`src/rtl/input_reg_pkg.sv`:
```
// Shared defaults and elaboration helpers for the input register FIFO.
// Optional tri-state drive of B is selected with INPUT_REG_TRISTATE_EN.
package input_reg_pkg;

    localparam int W_DEF     = 4;
    localparam int DEPTH_DEF = 4;

    // Ceiling log2, usable in parameter and port-width expressions.
    function automatic int clog2(input int value);
        int r;
        r = 0;
        for (int v = value - 1; v > 0; v = v >> 1) begin
            r = r + 1;
        end
        return r;
    endfunction

endpackage

```
`src/rtl/input_reg_mem.sv`:
```
// DEPTH x W storage array: one clocked write port, one asynchronous read port.
// Contents are deliberately not reset; the control logic never exposes stale entries.
module input_reg_mem
    import input_reg_pkg::*;
#(
    parameter int W     = W_DEF,
    parameter int DEPTH = DEPTH_DEF
) (
    input  logic                      clk_i,
    input  logic                      we_i,
    input  logic [clog2(DEPTH)-1:0]   waddr_i,
    input  logic [W-1:0]              wdata_i,
    input  logic [clog2(DEPTH)-1:0]   raddr_i,
    output logic [W-1:0]              rdata_o
);

    logic [W-1:0] mem_q [DEPTH];

    always_ff @(posedge clk_i) begin
        if (we_i) begin
            mem_q[waddr_i] <= wdata_i;
        end
    end

    assign rdata_o = mem_q[raddr_i];

endmodule

```
`src/rtl/input_reg_fifo.sv`:
```
// First-word-fall-through input buffer with valid/ready handshake on both sides.
// Define INPUT_REG_TRISTATE_EN to float B when OutEnable is low or reset is active.
module input_reg_fifo
    import input_reg_pkg::*;
#(
    parameter int W     = W_DEF,
    parameter int DEPTH = DEPTH_DEF
) (
    input  logic                    Clk,
    input  logic                    ResetN,
    input  logic [W-1:0]            DataIn,
    input  logic                    EnableIn,
    output logic                    ReadyIn,
    output logic [W-1:0]            B,
    output logic                    ValidOut,
    input  logic                    ReadyOut,
    input  logic                    OutEnable,
    output logic [clog2(DEPTH):0]   Count,
    output logic                    Overflow
);

    localparam int AW = clog2(DEPTH);
    localparam int CW = AW + 1;

    // Handshake: a word moves on a side when its valid and ready are both high at the
    // rising edge; ReadyIn/ValidOut depend only on the registered count.
    logic [AW-1:0] wr_ptr_q, wr_ptr_d;
    logic [AW-1:0] rd_ptr_q, rd_ptr_d;
    logic [CW-1:0] count_q, count_d;
    logic          overflow_q, overflow_d;
    logic          push, pop;
    logic [W-1:0]  rd_data;
    logic [W-1:0]  head_word;

    assign ReadyIn  = (count_q != CW'(DEPTH));
    assign ValidOut = (count_q != '0);
    assign Count    = count_q;
    assign Overflow = overflow_q;

    assign push = EnableIn & ReadyIn;
    assign pop  = ValidOut & ReadyOut;

    always_comb begin
        wr_ptr_d   = wr_ptr_q;
        rd_ptr_d   = rd_ptr_q;
        count_d    = count_q;
        overflow_d = overflow_q | (EnableIn & ~ReadyIn);
        if (push) begin
            wr_ptr_d = wr_ptr_q + AW'(1);
        end
        if (pop) begin
            rd_ptr_d = rd_ptr_q + AW'(1);
        end
        case ({push, pop})
            2'b10:   count_d = count_q + CW'(1);
            2'b01:   count_d = count_q - CW'(1);
            default: count_d = count_q;
        endcase
    end

    always_ff @(posedge Clk or negedge ResetN) begin
        if (!ResetN) begin
            wr_ptr_q   <= '0;
            rd_ptr_q   <= '0;
            count_q    <= '0;
            overflow_q <= 1'b0;
        end else begin
            wr_ptr_q   <= wr_ptr_d;
            rd_ptr_q   <= rd_ptr_d;
            count_q    <= count_d;
            overflow_q <= overflow_d;
        end
    end

    input_reg_mem #(
        .W     (W),
        .DEPTH (DEPTH)
    ) u_mem (
        .clk_i   (Clk),
        .we_i    (push),
        .waddr_i (wr_ptr_q),
        .wdata_i (DataIn),
        .raddr_i (rd_ptr_q),
        .rdata_o (rd_data)
    );

    // Stale array contents stay hidden while the buffer is empty.
    assign head_word = ValidOut ? rd_data : '0;

`ifdef INPUT_REG_TRISTATE_EN
    assign B = (OutEnable && ResetN) ? head_word : 'z;
`else
    assign B = OutEnable ? head_word : '0;
`endif

endmodule

```
`config.mk`:
```
export PLATFORM = ihp-sg13g2
export DESIGN_NAME = input_reg_fifo
export DESIGN_NICKNAME = d
export VERILOG_FILES = /design/src/rtl/input_reg_pkg.sv /design/src/rtl/input_reg_mem.sv /design/src/rtl/input_reg_fifo.sv
export SDC_FILE = /design/constraint.sdc
export NUM_CORES = 1
export LEC_CHECK = 0
export BUFFER_PORTS_ARGS = -buffer_cell sg13g2_buf_2
export CORE_AREA = 20 20 83 86
export CTS_BUF_LIST = sg13g2_buf_8
export CTS_CLUSTER_SIZE = 5
export DETAILED_ROUTE_END_ITERATION = 10
export DIE_AREA = 0 0 103 106
export GPL_TIMING_DRIVEN = 0
export PLACE_DENSITY_LB_ADDON = 0.1
export SYNTH_ARGS = -nofsm -noshare
export SYNTH_HDL_FRONTEND = slang
export SYNTH_SLANG_ARGS = --single-unit
export TNS_END_PERCENT = 50
```
`constraint.sdc`:
```
create_clock -name Clk -period 1.9 [get_ports Clk]
set_input_delay 0 -clock Clk [delete_from_list [all_inputs] [get_ports Clk]]
set_output_delay 0 -clock Clk [all_outputs]
set_load 0.01 [all_outputs]
```
==> results of run 1 <==
[sequential cells by signal, indices dropped and copies added (netlist names)]
register and flops:
u_mem.mem_q 16, Count 3, rd_ptr_q 2, wr_ptr_q 2, Overflow 1
[report_power, final]
group	switching [W]	internal, W	total (W)
logic	0.000235	0.000397	0.000632
registers	0.0000989	0.00103	0.00113
clock network	0.000117	0.000194	0.000311
total	0.000451	0.00162	0.00207
[final cells by class]
class,instances,share of cell area [%]
plain buffers,4,2.07
clock buffers,5,4.64
inverters,2,0.643
multi-input cells,62,34.6
flip-flops and latches,24,46.3
tie cells,16,4.57
repair buffers,21,7.21
[per-layer routing]
metal | vias to the layer above | share of wire (%) | wire length, um
Metal1 | 418 | - | -
Metal2 | 333 | 58 | 1870
Metal3 | 11 | 41 | 1340
Metal4 | 0 | 0.83 | 27
Metal5 | - | 0 | 0
[stage by stage]
stage	instances	power, W
after floorplan	108	0.00159
after global placement	125	0.00175
after detailed placement	129	0.00178
after CTS	134	0.00210
after global routing	134	0.00217
final	134	0.00207
[Yosys cell counts]
cell type | instances | area, um^2
dfrbpq_1 | 24 | 1180
mux2_1 | 17 | 308
nor2b_1 | 8 | 72.6
nand2_1 | 5 | 36.3
mux4_1 | 4 | 152
nand2b_1 | 4 | 36.3
a21oi_1 | 3 | 27.2
nand3_1 | 3 | 27.2
o21ai_1 | 3 | 27.2
xnor2_1 | 3 | 43.5
a21o_1 | 2 | 25.4
buf_1 | 2 | 14.5
nor3_1 | 2 | 18.1
nor3_2 | 2 | 32.7
a221oi_1 | 1 | 14.5
and2_2 | 1 | 10.9
and3_1 | 1 | 12.7
and4_1 | 1 | 14.5
buf_4 | 1 | 14.5
buf_8 | 1 | 23.6
inv_1 | 1 | 5.44
inv_4 | 1 | 10.9
nor2_1 | 1 | 7.26
nor2_2 | 1 | 10.9
tiehi | 1 | 7.26
[logic make-up after synthesis]
logic type | Yosys count
compound gates | 9
buf+inv | 6
xor+xnor | 3
simple gates | 29
other cells | 1
mux | 21
flops | 24
[worst paths after layout]
path / from / endpoint / slack (ns) / depth (start not counted)
min in group asynchronous: ResetN / rd_ptr_q[1]$_DFFE_PN0P_ / 0.12 / 1
max reg2reg: Count[0]$_DFFE_PN0P_ / u_mem.mem_q[1][0]$_DFFE_PP_ / 0.66 / 6
min: DataIn[3] / u_mem.mem_q[1][3]$_DFFE_PP_ / 0.07 / 2
max in group asynchronous: ResetN / rd_ptr_q[0]$_DFFE_PN0P_ / 1.76 / 1
max: Count[0]$_DFFE_PN0P_ / u_mem.mem_q[1][0]$_DFFE_PP_ / 0.66 / 6
min reg2reg: Overflow$_DFF_PN0_ / Overflow$_DFF_PN0_ / 0.28 / 1
[worst register-to-register path: stages, from the launching register on]
cell      delay, ns
dfrbpq_1       0.20
buf_8          0.08
buf_1          0.15
nor2_2         0.08
and2_2         0.14
nor3_2         0.26
mux2_1         0.22
==> summary by stage, run 1 <==
Final layout
The layout net count is 145. 0 antenna diodes ended up in the layout. Cells with a size suffix above 1 make up 21.6% of the layout.

The final cell area excluding filler cells is 0.00254 mm^2. In the final layout, the multi-input gates occupy 878 um^2. Cells fill 67.3% of the core in the end.

In the layout the commonest cells are 24 x dfrbpq_1, 17 x mux2_1, 17 x buf_2, 16 x tiehi, 8 x nor2b_1. The area growth from synthesis to layout is 19.3%. The commonest non-fill, non-tap cell in the layout is dfrbpq_1. The number of inserted filler cells in the final layout is 178.

Across the whole layout, storage elements account for 0.00118 mm^2.

Global routing
The via count of the first global-routing pass came to 839. The first global-routing pass estimated 5280 um of wire. The number of antenna violations at the first check in global routing is 0.

The overflow left after global routing is 0. Entering global routing, the biggest net connects 9 pins. The Metal3 layer usage reported by global route is 6.75%. Metal2 is the most crowded layer. The Metal2 layer usage reported by global route is 12.4%. For this run, global-route usage on Metal4 was measured as 0%. Global routing consumed, over all layers together, 4.57% of the routing resources.

Floorplan
The initial core utilization is 56.4%. The vertical die dimension is 106 um. The area enclosed by the die boundary is 0.0109 mm^2. The floorplan has 16 rows. The I/O pin total is 19.

The core box area is 0.00377 mm^2. The die span in x is 103 um. The number of well taps is 0.

Clocking
The H-tree generated during clock tree synthesis spans 2 levels. The worst-skew pair later-pin latency is 0.14 ns. The tree is rooted in a buf_8.

The number of clock buffers inserted by TritonCTS is 5. The post-cts repair resize count is 0. After clock tree synthesis, the clock-pin slew on the worst setup and hold paths is 0.03 ns. The clock tree from TritonCTS is done. After clock tree synthesis, the setup repair step added 0 buffers.

The clock tree buffer depth is 2. After clock tree synthesis, the flow added hold-fix buffers numbering 0. The number of clock sinks is 24.

STA
The setup skew after layout is 0.00188 ns. Setup total negative slack on the finished layout was measured at 0 ns. The final-layout worst hold slack is 0.0737 ns.

The max-slew violation count is 0. After layout, the worst path uses 65.1% of the clock period. Setup repair after global routing left no endpoint under its margin. Setup slack closes at 0.664 ns. The final setup violation count is 0. The fmax is 809 MHz. The final critical path time including I/O delays and setup is 1.24 ns.

At the pin with the least slew margin, the transition time is 0.283 ns. The max-fanout violation count is 0. The count of final hold-check violations was 0. Headroom to the max-slew limit came out at 88.7%.

Routing
Across all layers, the routed design uses 762 vias. After detailed routing, the number of remaining DRC violations is 0. The count of nets left with antenna violations once routing finished came out at 0. The first routing iteration left 34 violations. After detailed routing, the total wire length is 3240 um.

Using the TritonRoute via totals, the vias-per-cell ratio works out to 5.69. The routed wire length per instance is 24.2 um. The detailed-router iteration count before antenna repair is 4.

Job
The number of max-capacitance violations reported is 0.

Critical path
The worst setup path is captured at a flip-flop. Together, buffers and inverters on the worst path number 2. The dominant delay contributor by cell family on the critical path is simple AND/OR/NAND/NOR gates. At the worst endpoint, the required time is 1.92 ns. For the worst setup path, the data arrival time is 1.26 ns.

In this design, the stage delay of the slowest critical-path cell is 0.26 ns. The largest driver fanout on the critical path is 8. The critical path in this run is classified as reg -> reg. The critical path startpoint category is a flip-flop. The slowest cell on the critical path is nor3_2.

The signal on the critical path passes through buf_8 -> buf_1 -> nor2_2 -> and2_2 -> nor3_2 -> mux2_1.

Pwr
The static leakage is 93.9 nW. The worst ir drop on vdd is 7.87 mV. The power density relative to cell area is 817 mW/mm^2.

Place
The worst-case setup slack after placement is 0.676 ns. The port buffer count is 17. The routability congestion estimate from global placement is 0.488. After legalization and detailed placement, the total HPWL measured 2510 um. The post-place instance area is 0.00242 mm^2.

Yosys
Summing the sequential cell areas from Yosys gives 55.2% of the chip area. The largest family of logic cells by synthesized area is multiplexers. The mux contribution to synthesized area is 21.6%.

Summing every instance area after synthesis gives 0.00213 mm^2. The synthesized netlist contains 25 unique library cells. The flop and latch count out of synthesis is 24.

The instance count of the mapped netlist is 93. Summing the areas of all compound-gate instances in the mapped netlist gives 4.43% of the synthesized area. The synthesized netlist devotes 13.1% of its cell area to simple gates. For this run, the number of Yosys warnings is 1. Of the total synthesized cell area, the portion taken by XOR and XNOR cells is 2.04%. The average cell area after synthesis is 22.9 um^2.

Worst hold path
The kind of path behind the tightest hold check is in -> reg.

Status
The run finished with clean final reports.
Power figures use the tool's default switching activity.
==> run 2, diff against run 1 <==
==> constraint.sdc (replaced) <==
create_clock -name Clk -period 1.25 [get_ports Clk]
set_input_delay 0 -clock Clk [delete_from_list [all_inputs] [get_ports Clk]]
set_output_delay 0 -clock Clk [all_outputs]
set_load 0.01 [all_outputs]
==> run 2 against run 1 <==
Clock power up 52%. Hold slack about the same. Cell area up 1.6%. Non-clock buffer count up 2. Largest cell class unchanged. Largest power group unchanged. Critical path type unchanged. Combinational power up 58%. Clock-buffer cell count unchanged. Sequential cell count unchanged.
==> summary by stage, run 2 (synthesized netlist as in run 1, its figures left out) <==
Critical path
In this run the critical register-to-register path is launched from Count[0]$_DFFE_PN0P_. The endpoint of the worst register-to-register path is u_mem.mem_q[3][0]$_DFFE_PP_. STA classifies the critical path endpoint as a flip-flop. Measured in cells, the most critical reg-to-reg path has a length of 6. The flop-to-flop setup slack is 0.11 ns. STA classifies the critical path startpoint as a flip-flop. The end point of the critical path is u_mem.mem_q[3][0]$_DFFE_PP_.

Of all nets on the critical path, the largest fanout is 8. The origin of the worst setup path is Count[0]$_DFFE_PN0P_. The category of the critical setup timing path is reg -> reg. The required time of the critical path is 1.27 ns. The endpoint arrival time on the critical path is 1.16 ns.

Status
The flow ran to the end, and the final reports show no timing, DRC or antenna violations.

Final layout
After filler insertion, the fill cell instance count of the layout stands at 174. The fraction of layout cells with a size suffix above 1 is 23.5%. The antenna diode instance count is 0. The layout net count is 147. The sequential cells in the finished layout cover a total of 0.00118 mm^2. The library cells used most frequently in the layout, excluding fill and tap cells, are 24 x dfrbpq_1, 18 x buf_2, 17 x mux2_1, 16 x tiehi, 8 x nor2b_1.

The final cell area excluding filler cells is 0.00258 mm^2. The commonest non-fill, non-tap cell in the layout is dfrbpq_1. The register with the most flip-flops in the layout has 16 of them. The register with the highest flop count is u_mem.mem_q. The final cell count without fillers is 136. The area of the multi-input gates is 878 um^2.

The area added between synthesis and finish is 21.1%.

STA
The count of final hold-check violations is 0. Adding up every negative setup slack in the final design gives 0 ns. Of the available clock period, the critical path in the final layout requires 91.4%. The setup skew after layout is 0.00232 ns. The worst slew margin relative to its limit is 89.3%.

The slew at the pin closest to its max-slew limit is 0.268 ns. The max-slew violation count is 0. Setup repair after global routing left no endpoint under its margin. The clock period could shrink to 1.14 ns. The final setup violation count is 0. The max-fanout violation count came to 0.

The fmax is 875 MHz.

Worst hold path
The startpoint identified for the worst hold timing path is DataIn[3]. The min-delay analysis places its worst path in the category in -> reg.

Routing
Summed over all layers, the routed wires come to 3250 um. The routed wire length per instance is 23.9 um. The detail route stage leaves a number of antenna-violating nets equal to 0. The via total after detailed routing is 777. Before antenna repair, the detailed router went through 4 iterations.

After the first detailed-routing iteration, the DRC count stood at 25. Dividing the detail-routed via count by the number of cells gives 5.71. The post-route DRC violation count is 0.

Floorplan
The core box area is 0.00377 mm^2. The initial core utilization is 56.4%. The number of rows created at floorplan is 16. The die span in x is 103 um. The area enclosed by the die boundary is 0.0109 mm^2. The number of well taps is 0.

The die is 106 um tall. 19 I/O pins were placed.

Clocking
CTS placed an instance of buf_8 at the clock tree root. TritonCTS built the clock tree. The clock reaches the later pin of the worst-skew pair after 0.14 ns. The H-tree generated during clock tree synthesis spans 2 levels. Counting every sink on the clock net gives 24.

Clock-pin slew was measured on the worst setup and hold paths at 0.03 ns. Buffers inserted during clock tree synthesis total 5. The clock tree buffer depth is 2. In this run, post-CTS hold repair placed 0 buffers.

Place
The number of placed instances with taps included is 129. The port buffer count is 17. After legalization and detailed placement, the total HPWL measured 2510 um. The placed instances occupy a cell area of 0.00242 mm^2.

The routability congestion estimate from global placement is 0.488.

Global routing
For this run the aggregate overflow at the end of global routing stands at 0. The maximum number of pins on one net before global-route repair is 9. The first-pass GRT wire length is 5280 um. The combined global-route utilization of all metal layers is 4.57%.

The number of antenna violations at the first check in global routing is 0. The via count of the first global-routing pass was 839.

Pwr
In this run the static leakage power is 92.3 nW. IR analysis of the VDD net gives a maximum drop of 12.4 mV. The power density relative to cell area is 1240 mW/mm^2.

Job
Max-cap violations in this run came to 0.
[run 2: final cells by class]
| type | count | share of cell area [%] |
|---|---|---|
| plain buffers | 4 | 2.04 |
| repair buffers | 23 | 8.65 |
| tie cells | 16 | 4.50 |
| multi-input cells | 62 | 34.0 |
| clock buffers | 5 | 4.57 |
| flip-flops and latches | 24 | 45.6 |
| inverters | 2 | 0.633 |
[run 2: power breakdown]
part	switching, W	total [W]	internal (W)
logic	0.000363	0.000996	0.000632
registers	0.000149	0.00172	0.00157
clock network	0.000178	0.000473	0.000295
[run 2: worst max-delay path, stage by stage, from the launching register on]
cell      delay [ns]
dfrbpq_1        0.20
buf_8           0.08
buf_2           0.11
nor2_2          0.06
and2_2          0.14
nor3_2          0.23
mux2_1          0.21
[run 2: routing by layer]
metal,wire [um],vias up,track usage (%)
Metal5,0,-,0
Metal4,31,0,0
Metal3,1360,12,6.75
Metal2,1860,340,12.4
Metal1,-,425,-
[run 2: worst min path at each step]
stage          cells past startpoint                           to
2_1_floorplan                      0         Count[0]$_DFFE_PN0P_
3_3_place_gp                       2  u_mem.mem_q[3][1]$_DFFE_PP_
3_5_place_dp                       2  u_mem.mem_q[1][3]$_DFFE_PP_
4_1_cts                            2  u_mem.mem_q[1][3]$_DFFE_PP_
5_1_grt                            2  u_mem.mem_q[1][3]$_DFFE_PP_
6_report                           2  u_mem.mem_q[1][3]$_DFFE_PP_
[run 2: stage by stage]
step | hold slack (ns) | util (%) | power (W) | worst slack (ns)
CTS | 0.0699 | 67.3 | 0.00319 | 0.00776
detailed placement | 0.219 | 64.2 | 0.00271 | 0.0262
finish | 0.0740 | 68.4 | 0.00319 | 0.107
global route | 0.0707 | 68.4 | 0.00334 | 0.0421
floorplan | 0.0970 | - | 0.00242 | 0.274
global placement | 0.214 | 63.4 | 0.00265 | 0.204
[run 2: timing repair]
| item | in CTS | in global routing |
|---|---|---|
| setup endpoints to repair | 0 | 12 |
| gates resized for setup | 0 | 1 |
| setup buffers | 0 | 2 |
==> run 3, diff against run 2 <==
--- a/config.mk
+++ b/config.mk
@@ -6,11 +6,11 @@
 export NUM_CORES = 1
 export LEC_CHECK = 0
 export BUFFER_PORTS_ARGS = -buffer_cell sg13g2_buf_2
-export CORE_AREA = 20 20 83 86
+export CORE_MARGIN = 20
+export CORE_UTILIZATION = 30
 export CTS_BUF_LIST = sg13g2_buf_8
 export CTS_CLUSTER_SIZE = 5
 export DETAILED_ROUTE_END_ITERATION = 10
-export DIE_AREA = 0 0 103 106
 export GPL_TIMING_DRIVEN = 0
 export PLACE_DENSITY_LB_ADDON = 0.1
 export SYNTH_ARGS = -nofsm -noshare
==> run 3 against run 2 <==
Cell count down 0.74%. Critical path depth unchanged. Clock skew about the same. Fmax down 1.5%. Clock power up 1%. Power down 0.79%. Global-route usage down 1.3 points. Non-clock buffer count down 1. Sequential power about the same. Die area up 41%. Critical endpoint is now u_mem.mem_q[1][1]$_DFFE_PP_.
==> summary by stage, run 3 (synthesized netlist as in run 1, its figures left out) <==
Status
The run finished with clean final reports.

STA
The final total negative setup slack is 0 ns. The final setup violation count is 0. Across the routed clock network, the largest skew measured is 0.00227 ns. The max-fanout violation count came to 0.

Setup repair after global routing left no endpoint under its margin. The final critical path time including I/O delays and setup is 1.16 ns. Measured against its own limit, the worst slew margin works out to 89.1%. The max-slew violation count is 0. The slew at the pin closest to its max-slew limit is 0.272 ns. The count of final hold-check violations is 0. Derived from the worst setup path, the maximum achievable clock frequency is 861 MHz.

Across all hold checks on the routed design, the worst slack comes to 0.0730 ns. Dividing the final minimum period by the clock period gives 92.9%.

Routing
The residual antenna-violating net count after detailed routing is 0. The detailed-router iteration count before antenna repair is 4. After detailed routing, the average wire length per cell comes to 24.6 um. The average via count per standard cell is 5.59. The post-route DRC violation count is 0. Wires add up to 3320 um. In this run, the number of DRC markers left after iteration 0 of detailed routing was 13. The final route contains 755 vias.

Floorplan
The vertical die dimension is 124 um. The number of rows created at floorplan is 21. The design received a total of 0 well taps at floorplan. Once the floorplan was initialized, standard cells occupied 31.9% of the core. The die span in x is 124 um.

The core box area is 0.00667 mm^2. The I/O pin total is 19. The die covers 0.0154 mm^2.

Critical path
The worst register-to-register path has a depth of 6. The endpoint arrival time on the critical path is 1.18 ns. The setup path with the least slack is of type reg -> reg. Traced cell by cell, the critical path runs through buf_8 -> buf_2 -> nor2_2 -> and2_2 -> nor3_2 -> mux2_1. The slowest cell on the critical path is nor3_2. The required time of the critical path is 1.27 ns. The delay of the slowest cell on the worst path is 0.25 ns. STA classifies the critical path endpoint as a flip-flop. In this run the register-to-register setup slack is 0.09 ns.

The largest driver fanout on the critical path is 8. The critical path startpoint category is a flip-flop.

Global routing
The maximum number of pins on one net before global-route repair is 9. The overflow left after global routing is 0. The via count of the first global-routing pass is 857. The first global-routing pass estimated 5330 um of wire. Global routing used 3.25% of the available tracks. The number of antenna violations at the first check in global routing is 0.

Clocking
The number of clock sinks is 24. Buffers inserted during clock tree synthesis total 5. The number of hold buffers added after CTS was 0. TritonCTS built the clock tree. The clock passes through at most 2 buffers. The cell sitting at the root of the clock tree is a buf_8. Clock-pin slew was measured on the worst setup and hold paths at 0.03 ns.

The clock tree synthesis step divided the H-tree into 2 levels. At the later pin of the worst-skew pair, clock insertion delay measures 0.14 ns.

Final layout
For this run, the number of standard cells in the final layout without fillers is 135. The number of inserted filler cells in the final layout is 427. After routing the design area is 0.00256 mm^2. Counting flops per register, the top entry is u_mem.mem_q. The library cell used most frequently in the layout, excluding fill and tap cells, is dfrbpq_1. In the layout the commonest cells are 24 x dfrbpq_1, 18 x buf_2, 17 x mux2_1, 16 x tiehi, 8 x nor2b_1. 0 antenna diodes ended up in the layout. At the end of the flow, the number of nets in the layout was 146.

The final cell utilization of the core is 38.3%. The register with the most flip-flops in the layout has 16 of them. The fraction of layout cells with a size suffix above 1 is 23.0%. The area added between synthesis and finish is 20.0%.

Place
The number of placed instances with taps included is 129. The post-place instance area is 0.00242 mm^2. At the end of routability-driven placement, the weighted congestion stood at 0.472. The port buffer count is 17. Detailed placement finished with a half-perimeter wire length of 2500 um.

Worst hold path
The kind of path behind the tightest hold check is in -> reg. The number of cells traversed by the worst hold path is 2.

Pwr
The power density relative to cell area is 1240 mW/mm^2. The static leakage is 269 nW. The worst ir drop on vdd is 6.60 mV.

Job
The number of max-capacitance violations reported is 0.
run 3: cell types whose count changed in the layout (fill, tap and decap cells not counted):
cell	previous run	this run
buf_8	7	6
run 3: worst paths after layout:
check                                     startpoint                     endpoint
min in group asynchronous                     ResetN      rd_ptr_q[0]$_DFFE_PN0P_
worst max register to register  Count[0]$_DFFE_PN0P_  u_mem.mem_q[1][1]$_DFFE_PP_
worst min-delay path                       DataIn[0]  u_mem.mem_q[3][0]$_DFFE_PP_
worst max-delay path            Count[0]$_DFFE_PN0P_  u_mem.mem_q[1][1]$_DFFE_PP_
max in group asynchronous                     ResetN      rd_ptr_q[1]$_DFFE_PN0P_
worst min register to register    Overflow$_DFF_PN0_           Overflow$_DFF_PN0_
run 3: power by group:
part | total [W] | switching (W) | internal [W]
sequential | 0.00172 | 0.000147 | 0.00157
combinational | 0.000968 | 0.000352 | 0.000615
clock | 0.000479 | 0.000183 | 0.000295
total | 0.00316 | 0.000683 | 0.00248
run 3: area by class of cell:
type	count	area [um^2]	share of cell area [%]
Buffer	4	52.6	2.06
Clock buffer	5	118	4.61
Inverter	2	16.3	0.639
Multi-Input combinational cell	62	878	34.4
Sequential cell	24	1180	46.0
Tie cell	16	116	4.54
Timing Repair Buffer	22	200	7.81
run 3: layer usage:
| metal | vias up | GRT usage [%] | wire (um) |
|---|---|---|---|
| Metal4 | 0 | 0 | 6 |
| Metal3 | 2 | 5.48 | 1540 |
| Metal5 | - | 0 | 0 |
| Metal1 | 423 | - | - |
| Metal2 | 330 | 7.77 | 1770 |
run 3: metrics by stage:
stage               power [W]  worst slack (ns)
detailed placement    0.00270           -0.0203
global route          0.00333          0.000292
global placement      0.00268             0.160
CTS                   0.00321            0.0510
floorplan             0.00242             0.274
finish                0.00316            0.0890
run 3: what timing repair did:
item	in CTS	in global routing
endpoints found under the setup margin	8	0
endpoints found under the hold margin	0	0
setup buffers	1	0
resized for setup	1	0
run 3: worst max-delay path, delay by kind of cell, from the launching register on:
kind                   cells  cell delay [ns]
AND/OR/NAND/NOR            3             0.43
multiplexers               1             0.22
buffers and inverters      2             0.19
flip-flops                 1             0.20
